The PDK used here is IHP SG13G2 with a modified .lib file: the timing, capacitance and power values were changed, while the .lef, .gds and wire RC files are unchanged. All results below are for the modified .lib, and differ from what the original PDK gives.

==> src/rtl/hart_defs_pkg.sv <==
// Shared hart-level definitions: PC/fetch bundles and the fetch credit limit.
// Latency: n/a (types and constants only).
// Backpressure: n/a.
package hart_defs;

    localparam int XLEN         = 32;
    localparam int MAX_INFLIGHT = 2;

    // Upstream PC pipeline register contents.
    typedef struct packed {
        logic            valid;
        logic [XLEN-1:0] pc;
    } pc_t;

    // Fetched instruction handed to decode.
    typedef struct packed {
        logic            valid;
        logic [XLEN-1:0] pc;
        logic [XLEN-1:0] inst;
    } fetch_t;

endpackage

==> src/rtl/sync_fifo.sv <==
// Generic synchronous FIFO with registered storage and a synchronous clear.
// Latency: pushed data is visible at the head one cycle after the push edge.
// Backpressure: none internal; a push into a full FIFO without a same-cycle pop is ignored.
//
// Ports:
//   clock, reset         - clock and asynchronous active-high reset
//   clear                - drops all entries at the next edge (push/pop ignored that cycle)
//   push, push_data      - write one entry
//   pop                  - retire the head entry (ignored when empty)
//   head_data            - current head entry (stale when count == 0)
//   count                - number of valid entries
module sync_fifo #(
    parameter  int WIDTH = 8,
    parameter  int DEPTH = 2,
    localparam int PW    = (DEPTH > 1) ? $clog2(DEPTH) : 1,
    localparam int CW    = $clog2(DEPTH + 1)
) (
    input  logic             clock,
    input  logic             reset,
    input  logic             clear,
    input  logic             push,
    input  logic [WIDTH-1:0] push_data,
    input  logic             pop,
    output logic [WIDTH-1:0] head_data,
    output logic [CW-1:0]    count
);

    logic [WIDTH-1:0] mem [DEPTH];
    logic [PW-1:0]    wr_ptr;
    logic [PW-1:0]    rd_ptr;
    logic             do_push;
    logic             do_pop;

    // Wrap explicitly so non-power-of-two depths stay in range.
    function automatic logic [PW-1:0] next_ptr(input logic [PW-1:0] p);
        return (p == PW'(DEPTH - 1)) ? '0 : p + PW'(1);
    endfunction

    assign do_pop    = pop && (count != '0);
    // A full FIFO can still accept a push when the head leaves in the same cycle.
    assign do_push   = push && ((count != CW'(DEPTH)) || do_pop);
    assign head_data = mem[rd_ptr];

    always_ff @(posedge clock or posedge reset) begin
        if (reset) begin
            wr_ptr <= '0;
            rd_ptr <= '0;
            count  <= '0;
            for (int i = 0; i < DEPTH; i++) begin
                mem[i] <= '0;
            end
        end else if (clear) begin
            wr_ptr <= '0;
            rd_ptr <= '0;
            count  <= '0;
        end else begin
            if (do_push) begin
                mem[wr_ptr] <= push_data;
                wr_ptr      <= next_ptr(wr_ptr);
            end
            if (do_pop) begin
                rd_ptr <= next_ptr(rd_ptr);
            end
            count <= count + CW'(do_push) - CW'(do_pop);
        end
    end

endmodule

==> src/rtl/fetch_stage.sv <==
// Instruction fetch: issues imem reads for upstream PCs and pairs in-order responses with their PCs.
// Latency: inst_out valid one cycle after the memory response; request issue is combinational.
// Backpressure: credit limit on in-flight + buffered entries; stall_out on stall_in, !imem_req_ready or no credit.
//
// Ports:
//   clock, reset                     - clock and asynchronous active-high reset
//   pc_in                            - upstream PC {valid, pc}
//   stall_out                        - hold request to the upstream PC stage
//   stall_in                         - decode cannot take inst_out this cycle
//   flush_in                         - redirect: drop buffered work and discard outstanding responses
//   imem_req_valid/ready/addr        - instruction memory read request channel
//   imem_resp_valid/data             - in-order read responses, no backpressure
//   inst_out                         - fetched {valid, pc, inst} to decode
module fetch_stage
    import hart_defs::pc_t;
    import hart_defs::fetch_t;
#(
    parameter int MAX_INFLIGHT = hart_defs::MAX_INFLIGHT,
    // Must match hart_defs::XLEN, which sizes pc_t and fetch_t.
    parameter int XLEN         = hart_defs::XLEN
) (
    input  logic            clock,
    input  logic            reset,
    input  pc_t             pc_in,
    output logic            stall_out,
    input  logic            stall_in,
    input  logic            flush_in,
    output logic            imem_req_valid,
    input  logic            imem_req_ready,
    output logic [XLEN-1:0] imem_req_addr,
    input  logic            imem_resp_valid,
    input  logic [XLEN-1:0] imem_resp_data,
    output fetch_t          inst_out
);

    localparam int            CW       = $clog2(MAX_INFLIGHT + 1);
    localparam int            FW       = $bits(fetch_t);
    localparam logic [CW:0]   CRED_MAX = (CW + 1)'(MAX_INFLIGHT);

    logic [CW-1:0]   inflight;   // issued, response not yet returned (includes discarded ones)
    logic [CW-1:0]   discard;    // responses still owed to requests issued before a flush
    logic [CW-1:0]   bufcnt;
    logic [CW-1:0]   pendcnt;
    logic [CW:0]     credits;
    logic            issue;
    logic            resp_ok;
    logic            resp_keep;
    logic            buf_pop;
    logic [XLEN-1:0] pend_pc;
    fetch_t          buf_wr;
    logic [FW-1:0]   buf_head;

    assign credits = {1'b0, inflight} + {1'b0, bufcnt};

    assign stall_out      = stall_in || !imem_req_ready || (credits == CRED_MAX);
    assign imem_req_valid = pc_in.valid && !flush_in && (credits < CRED_MAX);
    assign imem_req_addr  = pc_in.pc;
    assign issue          = imem_req_valid && imem_req_ready;

    // A response with nothing outstanding is a protocol error and is ignored.
    assign resp_ok   = imem_resp_valid && (inflight != '0);
    // Responses owed to pre-flush requests, or arriving with a flush, never reach decode.
    assign resp_keep = resp_ok && (discard == '0) && !flush_in;
    assign buf_pop   = (bufcnt != '0) && !stall_in;

    assign buf_wr = '{valid: 1'b1, pc: pend_pc, inst: imem_resp_data};

    // Storage is not wiped on flush, so mask the head while empty.
    assign inst_out = (bufcnt != '0) ? fetch_t'(buf_head) : '0;

    sync_fifo #(
        .WIDTH (XLEN),
        .DEPTH (MAX_INFLIGHT)
    ) u_pend_fifo (
        .clock     (clock),
        .reset     (reset),
        .clear     (flush_in),
        .push      (issue),
        .push_data (pc_in.pc),
        .pop       (resp_keep),
        .head_data (pend_pc),
        .count     (pendcnt)
    );

    sync_fifo #(
        .WIDTH (FW),
        .DEPTH (MAX_INFLIGHT)
    ) u_out_buf (
        .clock     (clock),
        .reset     (reset),
        .clear     (flush_in),
        .push      (resp_keep),
        .push_data (buf_wr),
        .pop       (buf_pop),
        .head_data (buf_head),
        .count     (bufcnt)
    );

    always_ff @(posedge clock or posedge reset) begin
        if (reset) begin
            inflight <= '0;
            discard  <= '0;
        end else begin
            inflight <= inflight + CW'(issue) - CW'(resp_ok);
            if (flush_in) begin
                // issue is blocked during flush, so only a same-cycle response reduces the debt.
                discard <= inflight - CW'(resp_ok);
            end else if (resp_ok && (discard != '0)) begin
                discard <= discard - CW'(1);
            end
        end
    end

    a_resp_without_request: assert property (
        @(posedge clock) disable iff (reset) imem_resp_valid |-> (inflight != '0)
    ) else $error("fetch_stage: imem response with no request in flight");

    a_pending_pc_present: assert property (
        @(posedge clock) disable iff (reset) resp_keep |-> (pendcnt != '0)
    ) else $error("fetch_stage: kept response with empty pending-PC queue");

endmodule

==> config.mk <==
export PLATFORM = ihp-sg13g2
export DESIGN_NAME = fetch_stage
export DESIGN_NICKNAME = d
export VERILOG_FILES = /design/src/rtl/hart_defs_pkg.sv /design/src/rtl/sync_fifo.sv /design/src/rtl/fetch_stage.sv
export SDC_FILE = /design/constraint.sdc
export NUM_CORES = 1
export LEC_CHECK = 0
export BUFFER_PORTS_ARGS = -buffer_cell sg13g2_buf_1
export CORE_MARGIN = 20
export CORE_UTILIZATION = 45
export CTS_CLUSTER_DIAMETER = 40
export DETAILED_ROUTE_END_ITERATION = 12
export GPL_TIMING_DRIVEN = 0
export LIB_FILES = /design/modified/sg13g2_stdcell_typ_1p20V_25C.lib
export PLACE_DENSITY = 0.67
export SETUP_SLACK_MARGIN = 0.05
export SKIP_CTS_REPAIR_TIMING = 1
export SYNTH_ARGS = -nofsm -noshare
export SYNTH_HDL_FRONTEND = slang
export SYNTH_SLANG_ARGS = --single-unit
==> constraint.sdc <==
create_clock -name clock -period 3.2 [get_ports clock]
set_input_delay 0.48 -clock clock [delete_from_list [all_inputs] [get_ports clock]]
set_output_delay 0.48 -clock clock [all_outputs]
set_load 0.1 [all_outputs]
==> ihp-sg13g2_excerpts/config.mk <==
# From ihp-sg13g2/config.mk (excerpt)
# The design's config.mk overrides what is set with ?=.
export DONT_USE_CELLS += \
sg13g2_lgcp_1 \
sg13g2_sighold \
sg13g2_slgcp_1 \
sg13g2_dfrbp_2
export IO_PLACER_V ?= Metal2
export IO_PLACER_H ?= Metal3
export MIN_ROUTING_LAYER    ?= Metal2
export MAX_ROUTING_LAYER    ?= Metal5
==> ihp-sg13g2_excerpts/tech.lef <==
# From ihp-sg13g2/lef/sg13g2_tech.lef (excerpt)
LAYER Metal2
  TYPE ROUTING ;
  DIRECTION VERTICAL ;
  PITCH 0.48 ;
  WIDTH 0.20 ;
END Metal2
LAYER Metal3
  TYPE ROUTING ;
  DIRECTION HORIZONTAL ;
  PITCH 0.42 ;
  WIDTH 0.20 ;
END Metal3
LAYER Metal4
  TYPE ROUTING ;
  DIRECTION VERTICAL ;
  PITCH 0.48 ;
  WIDTH 0.20 ;
END Metal4
LAYER Metal5
  TYPE ROUTING ;
  DIRECTION HORIZONTAL ;
  PITCH 0.42 ;
  WIDTH 0.20 ;
END Metal5
# From ihp-sg13g2/lef/sg13g2_stdcell.lef (excerpt)
SITE CoreSite
  CLASS CORE ;
  SIZE 0.48 BY 3.78 ;
END CoreSite
==> ihp-sg13g2_excerpts/setRC.tcl <==
# From ihp-sg13g2/setRC.tcl (excerpt)
# Resistance in kohm and capacitance in pF, per um of wire. Final timing uses extracted values instead.
set_layer_rc -layer Metal2 -resistance 2.53519E-03 -capacitance 1.69121E-04
set_layer_rc -layer Metal3 -resistance 1.54329E-03 -capacitance 1.82832E-04
set_layer_rc -layer Metal4 -resistance 6.31424E-04 -capacitance 1.66454E-04
set_layer_rc -layer Metal5 -resistance 6.84051E-04 -capacitance 8.57431E-05
set_wire_rc -signal -resistance 2.07259E-03 -capacitance 1.73072E-04
set_wire_rc -clock -resistance 2.48603E-03 -capacitance 1.44812E-04
==> ihp-sg13g2_excerpts/modified/cells.lib <==
/* modified .lib (not the original values) */
/* Excerpt of the modified library that the flow read. Cells: for some kinds of gate, the type with
   the most instances after synthesis of run 1. It also covers part of the worst setup path after
   synthesis of run 1. Delay tables are given for some arcs of that path, cut to the rows and
   columns near its slews and loads. Further tables are examples, with their first few index points
   only. Other cells, attributes and tables are omitted. */
/* /design/modified/sg13g2_stdcell_typ_1p20V_25C.lib (modified) */
library (sg13g2_stdcell_typ_1p20V_25C) {
  delay_model : table_lookup;
  capacitive_load_unit (1,pf);
  leakage_power_unit : "1pW";
  time_unit : "1ns";
  voltage_unit : "1V";
  input_threshold_pct_fall : 50;
  input_threshold_pct_rise : 50;
  nom_voltage : 1.2;
  output_threshold_pct_fall : 50;
  output_threshold_pct_rise : 50;
  slew_lower_threshold_pct_fall : 20;
  slew_lower_threshold_pct_rise : 20;
  slew_upper_threshold_pct_fall : 80;
  slew_upper_threshold_pct_rise : 80;
  power_lut_template (POWER_7x7ds1) {
    variable_1 : input_transition_time;
    variable_2 : total_output_net_capacitance;
  }
  lu_table_template (TIMING_DELAY_7x7ds1) {
    variable_1 : input_net_transition;
    variable_2 : total_output_net_capacitance;
  }
  power_lut_template (passive_POWER_7x1ds1) {
    variable_1 : input_transition_time;
  }
  cell (sg13g2_a21oi_1) {
    area : 9.072;
    cell_leakage_power : 120.201;
    pin (Y) {
      direction : "output";
      function : "!((A1*A2)+B1)";
      max_capacitance : 0.3;
      timing () {
        related_pin : "A1";
        timing_sense : negative_unate;
        timing_type : combinational;
        cell_rise (TIMING_DELAY_7x7ds1) {
          index_1 ("0.0186, 0.0966");
          index_2 ("0.001, 0.0234, 0.039");
          values ( \
            "0.0272079, 0.103648, 0.155867", \
            "0.0421357, 0.122474, 0.174939" \
          );
        }
      }
      internal_power () {
        related_pin : "B1";
        rise_power (POWER_7x7ds1) {
          index_1 ("0.0186, 0.0966, 0.174");
          index_2 ("0.001, 0.0234");
          values ( \
            "0.00220478, 0.00264468", \
            "0.00214634, 0.00240001", \
            "0.00229774, 0.00232475" \
          );
        }
      }
    }
    pin (A1) {
      direction : "input";
      capacitance : 0.0022303;
    }
    pin (A2) {
      direction : "input";
      capacitance : 0.00225662;
    }
    pin (B1) {
      direction : "input";
      capacitance : 0.00212993;
    }
  }
  cell (sg13g2_and4_1) {
    area : 14.5152;
    cell_leakage_power : 161.024;
    pin (X) {
      direction : "output";
      function : "(A*B*C*D)";
      max_capacitance : 0.3;
      timing () {
        related_pin : "A";
        timing_sense : positive_unate;
        timing_type : combinational;
        cell_rise (TIMING_DELAY_7x7ds1) {
          index_1 ("0.0186, 0.0966, 0.174");
          index_2 ("0.001, 0.0234, 0.039");
          values ( \
            "0.111507, 0.192717, 0.237374", \
            "0.140983, 0.222865, 0.267442", \
            "0.165056, 0.247837, 0.292711" \
          );
        }
      }
    }
    pin (A) {
      direction : "input";
      capacitance : 0.00168254;
    }
    pin (B) {
      direction : "input";
      capacitance : 0.00177201;
    }
    pin (C) {
      direction : "input";
      capacitance : 0.00176874;
    }
    pin (D) {
      direction : "input";
      capacitance : 0.0017744;
    }
  }
  cell (sg13g2_buf_1) {
    area : 7.2576;
    cell_leakage_power : 112.523;
    pin (X) {
      direction : "output";
      function : "A";
      max_capacitance : 0.3;
      timing () {
        related_pin : "A";
        timing_sense : positive_unate;
        timing_type : combinational;
        cell_fall (TIMING_DELAY_7x7ds1) {
          index_1 ("0.0186, 0.0966");
          index_2 ("0.001, 0.0234");
          values ( \
            "0.0337269, 0.0690502", \
            "0.054708, 0.090967" \
          );
        }
      }
    }
    pin (A) {
      direction : "input";
      capacitance : 0.00194652;
    }
  }
  cell (sg13g2_dfrbpq_1) {
    area : 48.9888;
    cell_leakage_power : 311.415;
    pin (Q) {
      direction : "output";
      function : "IQ";
      max_capacitance : 0.3;
      timing () {
        related_pin : "CLK";
        timing_sense : non_unate;
        timing_type : rising_edge;
        cell_rise (TIMING_DELAY_7x7ds1) {
          index_1 ("0.0186, 0.0966");
          index_2 ("0.001, 0.0234, 0.039");
          values ( \
            "0.140681, 0.1994, 0.238385", \
            "0.174495, 0.233732, 0.272821" \
          );
        }
      }
    }
    pin (CLK) {
      direction : "input";
      capacitance : 0.00185569;
      internal_power () {
        rise_power (passive_POWER_7x1ds1) {
          index_1 ("0.0186, 0.0966, 0.174");
          values ( \
            "0.013698, 0.013219, 0.0132518" \
          );
        }
      }
    }
    pin (D) {
      direction : "input";
      capacitance : 0.000951145;
    }
    pin (RESET_B) {
      direction : "input";
      capacitance : 0.00340806;
    }
    ff (IQ,IQN) {
      clear : "RESET_B'";
      clocked_on : "CLK";
      next_state : "D";
    }
  }
  cell (sg13g2_inv_1) {
    area : 5.4432;
    cell_leakage_power : 54.8128;
    pin (Y) {
      direction : "output";
      function : "!(A)";
      max_capacitance : 0.3;
      timing () {
        related_pin : "A";
        timing_sense : negative_unate;
        timing_type : combinational;
        cell_rise (TIMING_DELAY_7x7ds1) {
          index_1 ("0.0186, 0.0966");
          index_2 ("0.001, 0.0234, 0.039");
          values ( \
            "0.0123388, 0.0509381, 0.0768822", \
            "0.0239, 0.0764274, 0.103405" \
          );
        }
      }
    }
    pin (A) {
      direction : "input";
      capacitance : 0.00226529;
    }
  }
  cell (sg13g2_mux2_1) {
    area : 18.144;
    cell_leakage_power : 157.657;
    pin (X) {
      direction : "output";
      function : "(!S*A0)+(S*A1)";
      max_capacitance : 0.3;
      timing () {
        related_pin : "A0";
        timing_sense : positive_unate;
        timing_type : combinational;
        cell_rise (TIMING_DELAY_7x7ds1) {
          index_1 ("0.0186, 0.0966, 0.174");
          index_2 ("0.001, 0.0234");
          values ( \
            "0.0777625, 0.147273", \
            "0.112718, 0.182556", \
            "0.136505, 0.207222" \
          );
        }
      }
      internal_power () {
        related_pin : "S";
        rise_power (POWER_7x7ds1) {
          index_1 ("0.0186, 0.0966, 0.174");
          index_2 ("0.001, 0.0234");
          values ( \
            "0.00644451, 0.00671473", \
            "0.00637966, 0.00663618", \
            "0.0063575, 0.00656376" \
          );
        }
      }
    }
    pin (A0) {
      direction : "input";
      capacitance : 0.00280836;
    }
    pin (A1) {
      direction : "input";
      capacitance : 0.00291346;
    }
    pin (S) {
      direction : "input";
      capacitance : 0.00510081;
    }
  }
  cell (sg13g2_nand2b_1) {
    area : 9.072;
    cell_leakage_power : 111.898;
    pin (Y) {
      direction : "output";
      function : "!(!A_N*B)";
      max_capacitance : 0.3;
    }
    pin (A_N) {
      direction : "input";
      capacitance : 0.00177132;
    }
    pin (B) {
      direction : "input";
      capacitance : 0.00239004;
    }
  }
  cell (sg13g2_nand4_1) {
    area : 10.8864;
    pin (Y) {
      direction : "output";
      function : "!(A*B*C*D)";
      max_capacitance : 0.3;
      timing () {
        related_pin : "A";
        timing_sense : negative_unate;
        timing_type : combinational;
        cell_fall (TIMING_DELAY_7x7ds1) {
          index_1 ("0.0186, 0.0966, 0.174");
          index_2 ("0.039, 0.0648, 0.108");
          values ( \
            "0.240339, 0.375859, 0.602864", \
            "0.262952, 0.398799, 0.625879", \
            "0.285744, 0.421645, 0.648824" \
          );
        }
      }
    }
    pin (A) {
      direction : "input";
      capacitance : 0.00226811;
    }
    pin (B) {
      direction : "input";
      capacitance : 0.00237817;
    }
    pin (C) {
      direction : "input";
      capacitance : 0.00239297;
    }
    pin (D) {
      direction : "input";
      capacitance : 0.00236948;
    }
  }
  cell (sg13g2_nor2_1) {
    area : 7.2576;
    cell_leakage_power : 59.7049;
    pin (Y) {
      direction : "output";
      function : "!(A+B)";
      max_capacitance : 0.3;
      timing () {
        related_pin : "A";
        timing_sense : negative_unate;
        timing_type : combinational;
        cell_rise (TIMING_DELAY_7x7ds1) {
          index_1 ("0.0186, 0.0966, 0.174");
          index_2 ("0.001, 0.0234, 0.039");
          values ( \
            "0.0281051, 0.115854, 0.176006", \
            "0.0439591, 0.136707, 0.197061", \
            "0.0525736, 0.154901, 0.216025" \
          );
        }
      }
    }
    pin (A) {
      direction : "input";
      capacitance : 0.0022501;
    }
    pin (B) {
      direction : "input";
      capacitance : 0.0021601;
    }
  }
  cell (sg13g2_o21ai_1) {
    area : 9.072;
    cell_leakage_power : 157.034;
    pin (Y) {
      direction : "output";
      function : "!((A1+A2)*B1)";
      max_capacitance : 0.3;
      timing () {
        related_pin : "A1";
        timing_sense : negative_unate;
        timing_type : combinational;
        cell_rise (TIMING_DELAY_7x7ds1) {
          index_1 ("0.0186, 0.0966, 0.174");
          index_2 ("0.001, 0.0234");
          values ( \
            "0.0427786, 0.143121", \
            "0.0610229, 0.16386", \
            "0.0728858, 0.18161" \
          );
        }
      }
    }
    pin (A1) {
      direction : "input";
      capacitance : 0.00310183;
    }
    pin (A2) {
      direction : "input";
      capacitance : 0.00307335;
    }
    pin (B1) {
      direction : "input";
      capacitance : 0.00295286;
    }
  }
  cell (sg13g2_or3_1) {
    area : 12.7008;
    cell_leakage_power : 117.046;
    pin (X) {
      direction : "output";
      function : "(A+B+C)";
      max_capacitance : 0.3;
      timing () {
        related_pin : "A";
        timing_sense : positive_unate;
        timing_type : combinational;
        cell_rise (TIMING_DELAY_7x7ds1) {
          index_1 ("0.0186, 0.0966");
          index_2 ("0.001, 0.0234");
          values ( \
            "0.0367971, 0.0753523", \
            "0.0601019, 0.0988819" \
          );
        }
      }
    }
    pin (A) {
      direction : "input";
      capacitance : 0.00176408;
    }
    pin (B) {
      direction : "input";
      capacitance : 0.00171879;
    }
    pin (C) {
      direction : "input";
      capacitance : 0.00163409;
    }
  }
  cell (sg13g2_xnor2_1) {
    area : 14.5152;
    cell_leakage_power : 255.145;
    pin (Y) {
      direction : "output";
      function : "!(A^B)";
      max_capacitance : 0.3;
      timing () {
        related_pin : "A";
        timing_sense : non_unate;
        timing_type : combinational;
        cell_rise (TIMING_DELAY_7x7ds1) {
          index_1 ("0.0186, 0.0966");
          index_2 ("0.001, 0.0234");
          values ( \
            "0.0342695, 0.117441", \
            "0.0516208, 0.137707" \
          );
        }
      }
    }
    pin (A) {
      direction : "input";
      capacitance : 0.00556557;
    }
    pin (B) {
      direction : "input";
      capacitance : 0.00503743;
    }
  }
}
(results with the modified .lib)
# Word level (Yosys, flattened, before mapping)
# Cells that the tools add are included.
# op_classes
n_addsub,13
order_cmp,7
n_eq_ne,3
n_mux,29
n_bitwise,5
reduce_logical,33
# op_table
operator,n
65-bit two-way mux,5
130-bit bitwise mux,1
32-bit two-way mux,4
65-bit demux with 1-bit select,1
64-bit bitwise mux,1
32-bit demux with 1-bit select,1
2-bit nonzero test,9
1-bit logical AND,14
1-bit two-way mux,12
"2-bit greater-or-equal comparator, second input constant",4
2-bit two-way mux,4
1-bit inverter with 2-bit output,4
2-bit by 1-bit subtractor with 2-bit output,4
2-bit by 1-bit adder with 2-bit output,3
"1-bit adder, second input constant",4
1-bit logical OR,4
"2-bit by 1-bit less-than comparator with 1-bit output, second input constant",2
"2-bit != test, second input constant",2
2-bit AND reduction,2
2-bit by 2-bit adder with 3-bit output,1
"3-bit by 2-bit == test with 1-bit output, second input constant",1
1-bit zero test,3
"3-bit by 2-bit less-than comparator with 1-bit output, second input constant",1
2-bit zero test,1
other kinds (2),2
# word_totals
ff_bits,206
in_bits,71
output_inout_bits,99
elab_cells,102

# Depth between registers and ports, before layout
# Gate-level depths: netlist of run 1.
# depth
depth_word,10
ltp_mapped,9
mapped_depth_nobuf,4

# Modules after synthesis
# Synthesis of run 1 repeated with hierarchy kept, for this count alone.
# unflattened
cells_unflattened,719
area_unflattened_um2,17717.6
# by_module_without_submodules
module,instances,cells_each,area_per_inst_um2,seq_area_each_um2
sync_fifo at u_out_buf,1,378,10851.9,6564.5
sync_fifo at u_pend_fifo,1,198,5475.9,3331.2
fetch_stage,1,143,1389.8,196.0

# Worst setup path after synthesis of run 1
# No wires, ideal clock.
# synth_path
path_kind,input to output
from,input port stall_in
to,output port stall_out
arrival_ns,1.115
t_required_ns,2.720
setup_slack_ns,1.605
stages,3
path_buffers,1
path_cell_list,buf_1 -> inv_1 -> nand4_1
# synth_between
elab_chain_cells,2
# synth_rtl
item,line,text
start: declaration,fetch_stage.sv:26,"input logic stall_in,"
1-bit logical OR (2 in a row),fetch_stage.sv:55,assign stall_out = stall_in || !imem_req_ready || (credits == CRED_MAX);
end: declaration,fetch_stage.sv:25,"output logic stall_out,"
# No other way between the ends.

# Use of the excerpt's cells after synthesis of run 1
# synth_cells_by_type
lib_cell,n,total_area_um2
mux2_1,224,4064.3
dfrbpq_1,206,10091.7
a21oi_1,74,671.3
nand2b_1,70,635.0
buf_1,64,464.5
nor2_1,13,94.3
o21ai_1,9,81.6
inv_1,9,49.0
or3_1,4,50.8
xnor2_1,3,43.5
and4_1,2,29.0
nand4_1,2,21.8
other types (19),125,1473.3
all cells,805,17770.2

# Slew, load and delay along the worst setup path after synthesis of run 1
# No wires, ideal clock.
# synth_path_start
path_kind,input to output
input_arrival_ns,0.4800
# synth_arcs
lib_cell,pins,edges,input_transition_ns,load_cap_pF,cell_delay_ns
buf_1,A -> X,fall -> fall,0.0000,0.0193,0.0574
inv_1,A -> Y,fall -> rise,0.0432,0.0023,0.0185
nand4_1,A -> Y,rise -> fall,0.0137,0.1000,0.5594
# synth_capture
arrival_ns,1.1152
t_required_ns,2.7200
setup_slack_ns,1.6048

(results with the modified .lib)
==> summary.md, run 1 <==
| Metric | Value |
|---|---|
| Remaining DRCs | `0` |
| Wire length on Metal2 | `about 19 mm` |
| Critical setup path kind | `reg2out` |
| Overall Global Routing Usage | `0.0824` |
| Peak VDD IR | `11.2 mV` |
| Leak Pwr | `813 nW` |
| Htree depth | `3` |
| CP max stage delay | `about 0.19 ns` |
| Starting Density | `0.465` |
| CP Cell Sequence | `buf_4, buf_1, nor2_1, buf_1, buf_1, buf_1, buf_1, a21oi_1, buf_1` |
| Clock latency on the worst-skew pair | `0.17 ns` |
| Via count | `approximately 6,500` |
| Top delay family on crit path | `buffers and inverters` |
| Ports | `170` |
| Layout area overhead | `23.2%` |
| Worst Slack Setup Final | `~1.4 ns` |
| Synthesis-stage register bit count | `206` |
| Tapcell count | `0` |
| Die area | `57,000 um^2` |
| Vias per cell | `5.73` |
| Crit path arrival time | `1.30 ns` |
| CTS Buf Count | `49` |
| DRT Pass-1 Iters | `4` |
| GP Congestion | `approximately 0.56` |
| Max cap viols | `0` |
| Max Freq | `560 MHz` |
| Class of the worst hold path | `reg2reg` |
| Initial antenna violation count | `0` |
| Total congestion overflow | `0` |
| Synth warn | `1` |
| Slew headroom | `0.880` |
| Avg Cell Area, Syn | `22.1 um^2` |
| Die Ht | `239 um` |
| Syn nets | `876` |
| Slew @ Worst Pin | `0.302 ns` |
| Hold Vio Cnt, Final | `0` |
| # setup viols final | `0` |
| CTS tree | `done` |
| Antenna diodes | `0` |
| Routed wl Metal3 | `16.6 mm` |
| Final Cycle Share | `0.558` |
| CP max-delay cell | `buf_1` |
| Setup total negative slack | `0 ns` |
| Clock sink count | `206` |
| Startpoint Class | `register` |
| Place WS | `approximately 1.6 ns` |
| Clk root buf | `buf_8` |
| CP Capture Type | `output port` |
| Core Rows | `51` |
| Cell area after technology mapping | `17,800 um^2` |
| Detailed Route WL | `35.4 mm` |
| Min Tclk post-route | `1.78 ns` |
| Crit Path Max Fanout | `8` |
| Iter 0 DRT Violations | `206` |
| DPL Wire Length | `27.7 mm` |
| Core ar. | `38,200 um^2` |
| Pin count of the biggest net entering global routing | `9` |
| Buffers plus inverters on the worst setup path | `7` |
| Most frequent CP cell | `buf_1` |
| Status | `completed` |
| Library cells used by synthesis | `31` |
| RSZ-0062 raised after global routing | `false` |
| Post-Syn Instances | `805` |
| Clock transition at the registers of the reported paths | `~0.01 ns` |
| Nets | `1,174` |
| Slew Viols, Final | `0` |
| Vias in the first global route | `around 7,300` |
| Critical path required time | `2.72 ns` |
| Power Density | `454 nW/um^2` |
| Number of port buffers | `167` |
| DR WL Metal4 | `86 um` |
| Fin Clk Skew | `0.00799 ns` |
| Longest Clk Path Bufs | `3` |
| Pins over their fanout limit | `0` |
| Share of cells above drive strength 1 | `0.0937` |
| Die width | `239 um` |
| ANT nets after route | `0` |
| Routed len/inst | `between 30 and 40 um` |
| First-pass GRT wire length | `54.0 mm` |
| Sequential element share of the synthesized area | `0.568` |
## report_power, final
part / total, mW / switching (mW) / internal [mW]
combinational: 0.855 / 0.425 / 0.430
clock: 3.39 / 0.776 / 2.62
sequential: 5.69 / 0.211 / 5.48
## cell families after synthesis
logic type | synth area share
muxes | 0.229
buffers and inverters | 0.0674
xor gates and xnor gates | 0.00327
DFF | 0.568
and+or+nand+nor | 0.0874
AOI/OAI and AO/OA | 0.0453
## state kept, by name, indices dropped and copies added, names as in the netlist
signal / flops
u_out_buf.mem: 130
u_pend_fifo.mem: 64
discard: 2
inflight: 2
u_out_buf.count: 2
u_pend_fifo.count: 2
u_out_buf.rd_ptr: 1
u_out_buf.wr_ptr: 1
u_pend_fifo.rd_ptr: 1
u_pend_fifo.wr_ptr: 1
## cells in the mapped netlist
| cell | count | area [um^2] |
|---|---|---|
| mux2_1 | 224 | 4060 |
| dfrbpq_1 | 206 | 10100 |
| a21oi_1 | 74 | 671 |
| nand2_1 | 70 | 508 |
| nand2b_1 | 70 | 635 |
| buf_1 | 64 | 464 |
| nor2_1 | 13 | 94.3 |
| buf_4 | 12 | 174 |
| inv_1 | 9 | 49.0 |
| o21ai_1 | 9 | 81.6 |
| buf_16 | 7 | 318 |
| buf_8 | 7 | 165 |
| nor3_1 | 5 | 45.4 |
| or3_1 | 4 | 50.8 |
| buf_2 | 3 | 27.2 |
| nand3_1 | 3 | 27.2 |
| nor4_1 | 3 | 32.7 |
| xnor2_1 | 3 | 43.5 |
| a221oi_1 | 2 | 29.0 |
| and4_1 | 2 | 29.0 |
| nand3b_1 | 2 | 25.4 |
| nand4_1 | 2 | 21.8 |
| nor2_2 | 2 | 21.8 |
| nor2b_1 | 2 | 18.1 |
| a21o_1 | 1 | 12.7 |
| a22oi_1 | 1 | 10.8 |
| and2_1 | 1 | 9.07 |
| and3_1 | 1 | 12.7 |
| nor2b_2 | 1 | 12.7 |
| or2_1 | 1 | 9.07 |
| xor2_1 | 1 | 14.5 |
## cell type report
class / instances / area [um^2]
fillers: 1948 / 16300
flip-flops and latches: 206 / 10100
multi-input cells: 497 / 6480
clock buffers: 59 / 2180
repair buffers: 247 / 1790
plain buffers: 93 / 1150
clock inverters: 20 / 149
inverters: 9 / 49.0
## layout by cell type (no fill, tap or decap)
cell      instances
inv_2            19
a221oi_1          2
nor4_1            3
nor2_1           13
buf_8            21
nor2b_1           2
a21oi_1          74
and2_1            1
nand2_1          70
buf_4            12
xor2_1            1
nand3_1           3
dfrbpq_1        206
nand4_1           2
nand3b_1          2
and3_1            1
o21ai_1           9
nor2b_2           1
a22oi_1           1
or3_1             4
buf_2             3
inv_4             1
mux2_1          224
or2_1             1
buf_16           47
inv_1             9
nand2b_1         70
nor2_2            2
and4_1            2
xnor2_1           3
buf_1           316
a21o_1            1
nor3_1            5
## metrics by stage
stage / util / total power, mW / hold WS (ns) / area (um^2) / cells
finish: 0.573 / 9.94 / 0.223 / 21900 / 1131
CTS: 0.573 / 9.98 / 0.226 / 21900 / 1131
global placement: 0.497 / 6.52 / 0.222 / 19000 / 972
detailed placement: 0.512 / 6.57 / 0.225 / 19600 / 1052
floorplan: - / 6.32 / 0.213 / 17800 / 805
global route: 0.573 / 10.2 / 0.240 / 21900 / 1131
## final timing paths
check | from | to | slack, ns | depth (start not counted)
min | u_out_buf.mem[64] | u_out_buf.mem[64] | 0.22 | 1
max | u_out_buf.count[0] | inst_out[63] | 1.42 | 9
min reg2reg | u_out_buf.mem[64] | u_out_buf.mem[64] | 0.22 | 1
max reg2reg | u_out_buf.count[0] | u_out_buf.mem[66] | 1.93 | 10
max in group asynchronous | reset | u_out_buf.mem[118] | 2.23 | 6
min in group asynchronous | reset | u_out_buf.mem[95] | 0.67 | 4
## layer usage
metal | up-vias | GRT usage | share of wire
Metal5 | - | 0 | 0
Metal4 | 0 | 0 | 0.0024
Metal3 | 20 | 0.139 | 0.47
Metal2 | 2924 | 0.197 | 0.53
Metal1 | 3539 | - | -
## worst register-to-register path: cells and delay by family, from the launching register on
family                 cells  stage delay [ns]
and+or+nand+nor            3             0.20
muxes                      1             0.20
buffers and inverters      6             0.62
DFF                        1             0.15
(Power assumes the default switching activity.)
==> run 2: changes to the inputs <==
ABC_AREA = 1   (was default)
clock period = 1.85 ns   (was 3.2 ns; I/O delays follow)
(results with the modified .lib)
==> summary.md, run 2 <==
| Metric | Value |
|---|---|
| Total congestion overflow | `0 (unchanged)` |
| Status | `completed (unchanged)` |
| Crit Path Max Fanout | `8 (unchanged)` |
| Die width | `242 um (was 239 um)` |
| Starting Density | `0.463 (was 0.465)` |
| Most frequent CP cell | `buf_1 (unchanged)` |
| Share of cells above drive strength 1 | `0.0965 (was 0.0937)` |
| Clock sink count | `206 (unchanged)` |
| Post-synth top area cell | `dfrbpq_1 (unchanged)` |
| CP max-delay cell | `buf_1 (unchanged)` |
| Hold Vio Cnt, Final | `0 (unchanged)` |
| Slew Viols, Final | `0 (unchanged)` |
| DR top layer | `Metal5 (was Metal4)` |
| Cells on worst reg2reg path | `11 (was 10)` |
| Slew headroom | `0.885 (was 0.880)` |
| Clk root buf | `buf_8 (unchanged)` |
| Detailed Route WL | `41.1 mm (was 35.4 mm)` |
| Largest registers | `u_out_buf.mem (130), u_pend_fifo.mem (64) (unchanged)` |
| DR WL Metal4 | `1.44 mm (was 86 um)` |
| Nets | `1,549 (was 1,174)` |
| DPL Wire Length | `32.2 mm (was 27.7 mm)` |
| Wire length on Metal2 | `21.9 mm (was 18.7 mm)` |
| Min Tclk post-route | `1.52 ns` |
| Tapcell count | `0 (unchanged)` |
| Sequential element share of the synthesized area | `0.551 (was 0.568)` |
| Fill count | `2,163 (was 1,948)` |
| # setup viols final | `0 (unchanged)` |
| RR Startpoint | `inflight[1] (was u_out_buf.count[0])` |
| Pins over their fanout limit | `0 (unchanged)` |
| Commonest non-fill, non-tap cell in the layout | `buf_1 (unchanged)` |
| Max reg flops | `130 (unchanged)` |
| Final Cycle Share | `0.820` |
| CP Cell Sequence | `nor2_1, inv_1, buf_1, buf_1, buf_1, buf_1, o21ai_1, a21oi_1, buf_1 (was buf_4, buf_1, nor2_1, buf_1, buf_1, buf_1, buf_1, a21oi_1, buf_1)` |
| Core ar. | `39,600 um^2 (was 38,200 um^2)` |
| Clock transition at the registers of the reported paths | `0.01 ns (about the same)` |
| Largest register by flop count | `u_out_buf.mem (unchanged)` |
| Synthesis-stage register bit count | `206 (unchanged)` |
| Routed wl Metal3 | `17.7 mm (was 16.6 mm)` |
| Layout area overhead | `26.1% (was 23.2%)` |
| Post-Syn Instances | `1,146 (was 805)` |
| CTS tree | `done (unchanged)` |
| Setup total negative slack | `0 ns (unchanged)` |
| Critical Path Source | `u_out_buf.count[1] (was u_out_buf.count[0])` |
| Initial antenna violation count | `0 (unchanged)` |
| First-pass GRT wire length | `63.3 mm (was 54.0 mm)` |
| Class of the worst hold path | `in2reg (was reg2reg)` |
| Iter 0 DRT Violations | `405 (was 206)` |
| Slew @ Worst Pin | `0.289 ns (was 0.302 ns)` |
| R2R Setup Slk | `0.73 ns (was 1.93 ns)` |
| Vias in the first global route | `9,092 (was 7,292)` |
| Ports | `170 (unchanged)` |
| Pin count of the biggest net entering global routing | `9 (unchanged)` |
| ANT nets after route | `0 (unchanged)` |
| Syn nets | `1,217 (was 876)` |
| Library cells used by synthesis | `26 (was 31)` |
| Vias per cell | `5.72 (was 5.73)` |
| RSZ-0062 raised after global routing | `false (unchanged)` |
| Via count | `8,653 (was 6,483)` |
| Most frequent cells in the layout | `buf_1, nand2_1, dfrbpq_1 (was buf_1, mux2_1, dfrbpq_1)` |
| CP max stage delay | `0.24 ns (was 0.19 ns)` |
| Ys flop type | `dfrbpq_1 (unchanged)` |
| Leak Pwr | `845 nW (was 813 nW)` |
| Fin Clk Skew | `0.00499 ns (was 0.00799 ns)` |
| Overall Global Routing Usage | `0.0929 (was 0.0824)` |
| Synth area leaders | `dfrbpq_1, a21oi_1, nand2_1 (was dfrbpq_1, mux2_1, a21oi_1)` |
| Number of port buffers | `168 (was 167)` |
| Core Rows | `52 (was 51)` |
| Longest Clk Path Bufs | `3 (unchanged)` |
| Synth warn | `1 (unchanged)` |
| Power Density | `843 nW/um^2 (was 454 nW/um^2)` |
| Die Ht | `242 um (was 239 um)` |
| Max Freq | `659 MHz` |
| Htree depth | `3 (unchanged)` |
| Clock latency on the worst-skew pair | `0.18 ns (was 0.17 ns)` |
| Peak VDD IR | `14.7 mV (was 11.2 mV)` |
| Top cell type's share of synthesized area | `0.551 (was 0.568)` |
| Avg Cell Area, Syn | `16.0 um^2 (was 22.1 um^2)` |
| Critical path required time | `1.57 ns (was 2.72 ns)` |
| Die area | `58,500 um^2 (was 57,000 um^2)` |
| Post-synth top cells | `dfrbpq_1, nand2_1, a21oi_1 (was mux2_1, dfrbpq_1, a21oi_1)` |
| Cell area after technology mapping | `18,300 um^2 (was 17,800 um^2)` |
| DRT Pass-1 Iters | `5 (was 4)` |
| Antenna diodes | `0 (unchanged)` |
| CP Capture Type | `output port (unchanged)` |
| GP Congestion | `0.543 (was 0.556)` |
| Crit path arrival time | `1.24 ns (was 1.30 ns)` |
| Critical setup path kind | `reg2out (unchanged)` |
| Max cap viols | `0 (unchanged)` |
| Routed len/inst | `27.2 um (was 31.3 um)` |
| Startpoint Class | `register (unchanged)` |
| WHS | `0.191 ns (was 0.223 ns)` |
| Hold Crit Depth | `2 (was 1)` |
| Remaining DRCs | `0 (unchanged)` |
| CTS Buf Count | `51 (was 49)` |
| RR Endpoint | `u_out_buf.mem[56] (was u_out_buf.mem[66])` |
| Worst setup endpoint | `inst_out[52] (was inst_out[63])` |
run 2: critical path: cells and delay by family, from the launching register on:
| kind | cells | cell delay [ns] |
|---|---|---|
| buffers and inverters | 6 | 0.72 |
| AND/OR/NAND/NOR | 1 | 0.04 |
| AO/OA/AOI/OAI | 2 | 0.12 |
| flip-flops | 1 | 0.19 |
run 2: report_power, final:
part           total, mW  internal [mW]  switching [mW]
Clock               6.90           5.38            1.52
Combinational       2.31          0.884            1.42
Sequential          10.3           9.94           0.344
run 2: per-layer routing:
| layer | track usage | vias to the layer above |
|---|---|---|
| Metal1 | - | 4560 |
| Metal2 | 0.233 | 3916 |
| Metal3 | 0.142 | 173 |
| Metal4 | 0.00650 | 4 |
| Metal5 | 0 | - |
run 2: through the flow:
step | setup slack [ns] | cells | power (mW) | utilization | instance area, um^2
6_report | 0.334 | 1513 | 19.5 | 0.583 | 23100
3_3_place_gp | 0.167 | 1314 | 12.4 | 0.493 | 19600
2_1_floorplan | 0.681 | 1146 | 11.9 | - | 18300
5_1_grt | 0.185 | 1513 | 20.1 | 0.583 | 23100
4_1_cts | 0.279 | 1513 | 19.5 | 0.583 | 23100
3_5_place_dp | 0.486 | 1425 | 12.6 | 0.514 | 20400
run 2: layout make-up:
| type | instances | area [um^2] | area share |
|---|---|---|---|
| timing repair buffer | 279 | 2020 | 0.0876 |
| buffer | 115 | 1610 | 0.0698 |
| inverter | 115 | 637 | 0.0276 |
| clock buffer | 69 | 2590 | 0.112 |
| clock inverter | 19 | 167 | 0.00722 |
| sequential | 206 | 10100 | 0.437 |
| multi-input combinational | 710 | 5990 | 0.259 |
run 2: kinds of logic (layout without fill, tap and decap cells):
logic type,Yosys count,count (layout),share of synthesized area
AO/OA/AOI/OAI,311,311,0.154
buffers and inverters,230,597,0.123
XOR/XNOR,1,1,0.000792
AND/OR/NAND/NOR,398,398,0.172
flip-flops,206,206,0.551
run 2: worst min-delay path by stage:
stage,startpoint,endpoint
after CTS,flush_in,u_pend_fifo.rd_ptr
after floorplan,u_out_buf.mem[65],u_out_buf.mem[65]
after detailed placement,u_out_buf.mem[86],u_out_buf.mem[86]
final,flush_in,u_out_buf.rd_ptr
after global placement,u_out_buf.mem[80],u_out_buf.mem[80]
after global routing,flush_in,u_out_buf.count[1]
==> run 3: changes to the inputs <==
clock period = 1.51 ns   (was 1.85 ns; I/O delays follow)
(results with the modified .lib)
==> summary.md, run 3 (synthesis gave the netlist of run 2 again) <==
| Metric | Value |
|---|---|
| Starting Density | `0.463 (unchanged)` |
| Peak VDD IR | `17.0 mV (was 14.7 mV)` |
| Critical path required time | `1.28 ns (was 1.57 ns)` |
| Die width | `242 um (unchanged)` |
| Via count | `8,660 (was 8,653)` |
| Class of the worst hold path | `in2reg (unchanged)` |
| # setup viols final | `0 (unchanged)` |
| Htree depth | `3 (unchanged)` |
| Status | `completed (unchanged)` |
| RSZ-0062 raised after global routing | `true (was false)` |
| Number of port buffers | `168 (unchanged)` |
| Die Ht | `242 um (unchanged)` |
| Clock transition at the registers of the reported paths | `0.01 ns (about the same)` |
| Pin count of the biggest net entering global routing | `9 (unchanged)` |
| Vias in the first global route | `9,092 (unchanged)` |
| Tapcell count | `0 (unchanged)` |
| Leak Pwr | `845 nW (about the same)` |
| Largest register by flop count | `u_out_buf.mem (unchanged)` |
| Initial antenna violation count | `0 (unchanged)` |
| Critical Path Source | `u_out_buf.count[1] (unchanged)` |
| Final design area excluding fillers | `23,200 um^2 (was 23,100 um^2)` |
| Overall Global Routing Usage | `0.0929 (unchanged)` |
| Non-Filler Instances | `1,513 (unchanged)` |
| DP Cell Count | `1,425 (unchanged)` |
| Antenna diodes | `0 (unchanged)` |
| Max Freq | `740 MHz` |
| RR Startpoint | `inflight[0] (was inflight[1])` |
| Clk root buf | `buf_8 (unchanged)` |
| Pins over their fanout limit | `0 (unchanged)` |
| Hold Vio Cnt, Final | `0 (unchanged)` |
| Min Tclk post-route | `1.35 ns` |
| Fin Clk Skew | `0.00646 ns (was 0.00499 ns)` |
| Slew headroom | `0.885 (about the same)` |
| Crit path arrival time | `1.12 ns (was 1.24 ns)` |
| Routed len/inst | `27.2 um (about the same)` |
| DP Area | `20,400 um^2 (unchanged)` |
| Startpoint Class | `register (unchanged)` |
| Design Power | `23.9 mW (was 19.5 mW)` |
| Total congestion overflow | `0 (unchanged)` |
| Commonest non-fill, non-tap cell in the layout | `buf_1 (unchanged)` |
| Iter 0 DRT Violations | `434 (was 405)` |
| Share of cells above drive strength 1 | `0.112 (was 0.0965)` |
| Largest registers | `u_out_buf.mem (130), u_pend_fifo.mem (64) (unchanged)` |
| Max reg flops | `130 (unchanged)` |
| Most frequent cells in the layout | `buf_1, nand2_1, dfrbpq_1 (unchanged)` |
| DPL Wire Length | `32.2 mm (unchanged)` |
| Final Cycle Share | `0.895` |
| Slew Viols, Final | `0 (unchanged)` |
| Layout area overhead | `26.5% (was 26.1%)` |
| Clock latency on the worst-skew pair | `0.18 ns (about the same)` |
| Slew @ Worst Pin | `0.289 ns (about the same)` |
| First-pass GRT wire length | `63.3 mm (unchanged)` |
| Longest Clk Path Bufs | `3 (unchanged)` |
| Nets | `1,549 (unchanged)` |
| CTS tree | `done (unchanged)` |
| Core ar. | `39,600 um^2 (unchanged)` |
| Detailed Route WL | `41.2 mm (was 41.1 mm)` |
| Critical setup path kind | `reg2out (unchanged)` |
| Remaining DRCs | `0 (unchanged)` |
| DRT Pass-1 Iters | `4 (was 5)` |
| Die area | `58,500 um^2 (unchanged)` |
| CP Capture Type | `output port (unchanged)` |
| Power Density | `1030 nW/um^2 (was 843 nW/um^2)` |
| GP Congestion | `0.543 (unchanged)` |
| Max cap viols | `0 (unchanged)` |
| Ports | `170 (unchanged)` |
| Core Rows | `52 (unchanged)` |
| CTS Buf Count | `51 (unchanged)` |
| Clock sink count | `206 (unchanged)` |
| Vias per cell | `5.72 (about the same)` |
| ANT nets after route | `0 (unchanged)` |
| Worst hold start | `flush_in (unchanged)` |
| WHS | `0.140 ns (was 0.191 ns)` |
| Crit Path Max Fanout | `8 (unchanged)` |
[run 3: changes by cell type in the layout (fill, tap and decap cells not counted)]
cell	change
buf_1	-24
buf_2	+20
buf_4	+4
[run 3: cell type report]
| class | count | area (um^2) |
|---|---|---|
| timing repair buffer | 279 | 2090 |
| multi-input combinational | 710 | 5990 |
| buffer | 115 | 1610 |
| clock buffer | 69 | 2590 |
| fill | 2153 | 16400 |
| sequential | 206 | 10100 |
| inverter | 115 | 637 |
| clock inverter | 19 | 167 |
[run 3: metrics by stage]
stage | util | setup TNS [ns] | setup WS, ns
5_1_grt | 0.585 | 0 | 0.0244
2_1_floorplan | - | 0 | 0.392
6_report | 0.585 | 0 | 0.159
3_3_place_gp | 0.493 | -13.98 | -0.122
4_1_cts | 0.583 | -0.0103 | -0.0103
3_5_place_dp | 0.514 | 0 | 0.197
[run 3: worst paths after layout]
| check | endpoint | slack (ns) | depth (start not counted) |
|---|---|---|---|
| worst max-delay path | inst_out[53] | 0.16 | 9 |
| worst min-delay path | u_out_buf.rd_ptr | 0.14 | 2 |
| worst max register to register | u_out_buf.mem[56] | 0.39 | 11 |
| worst min register to register | u_out_buf.mem[82] | 0.21 | 2 |
| max in group asynchronous | u_out_buf.mem[66] | 0.79 | 6 |
| min in group asynchronous | u_out_buf.wr_ptr | 0.31 | 3 |
[run 3: per-layer routing]
layer | up-vias | global-route usage | wire length (um)
Metal1 | 4560 | - | -
Metal2 | 3922 | 0.233 | 22100
Metal3 | 178 | 0.142 | 17800
Metal4 | 0 | 0.00650 | 1340
Metal5 | - | 0 | 0
[run 3: where the power goes]
part           switching, mW  internal (mW)  total, mW
combinational           1.75           1.09       2.84
sequential             0.425           12.2       12.6
clock                   1.87           6.59       8.46
total                   4.05           19.9       23.9
[run 3: worst max-delay path, cell delays in order (launching register included)]
cell	delay, ns
dfrbpq_1	0.19
nor2_1	0.04
inv_1	0.04
buf_1	0.08
buf_2	0.11
buf_1	0.08
buf_1	0.11
o21ai_1	0.04
a21oi_1	0.09
buf_2	0.16
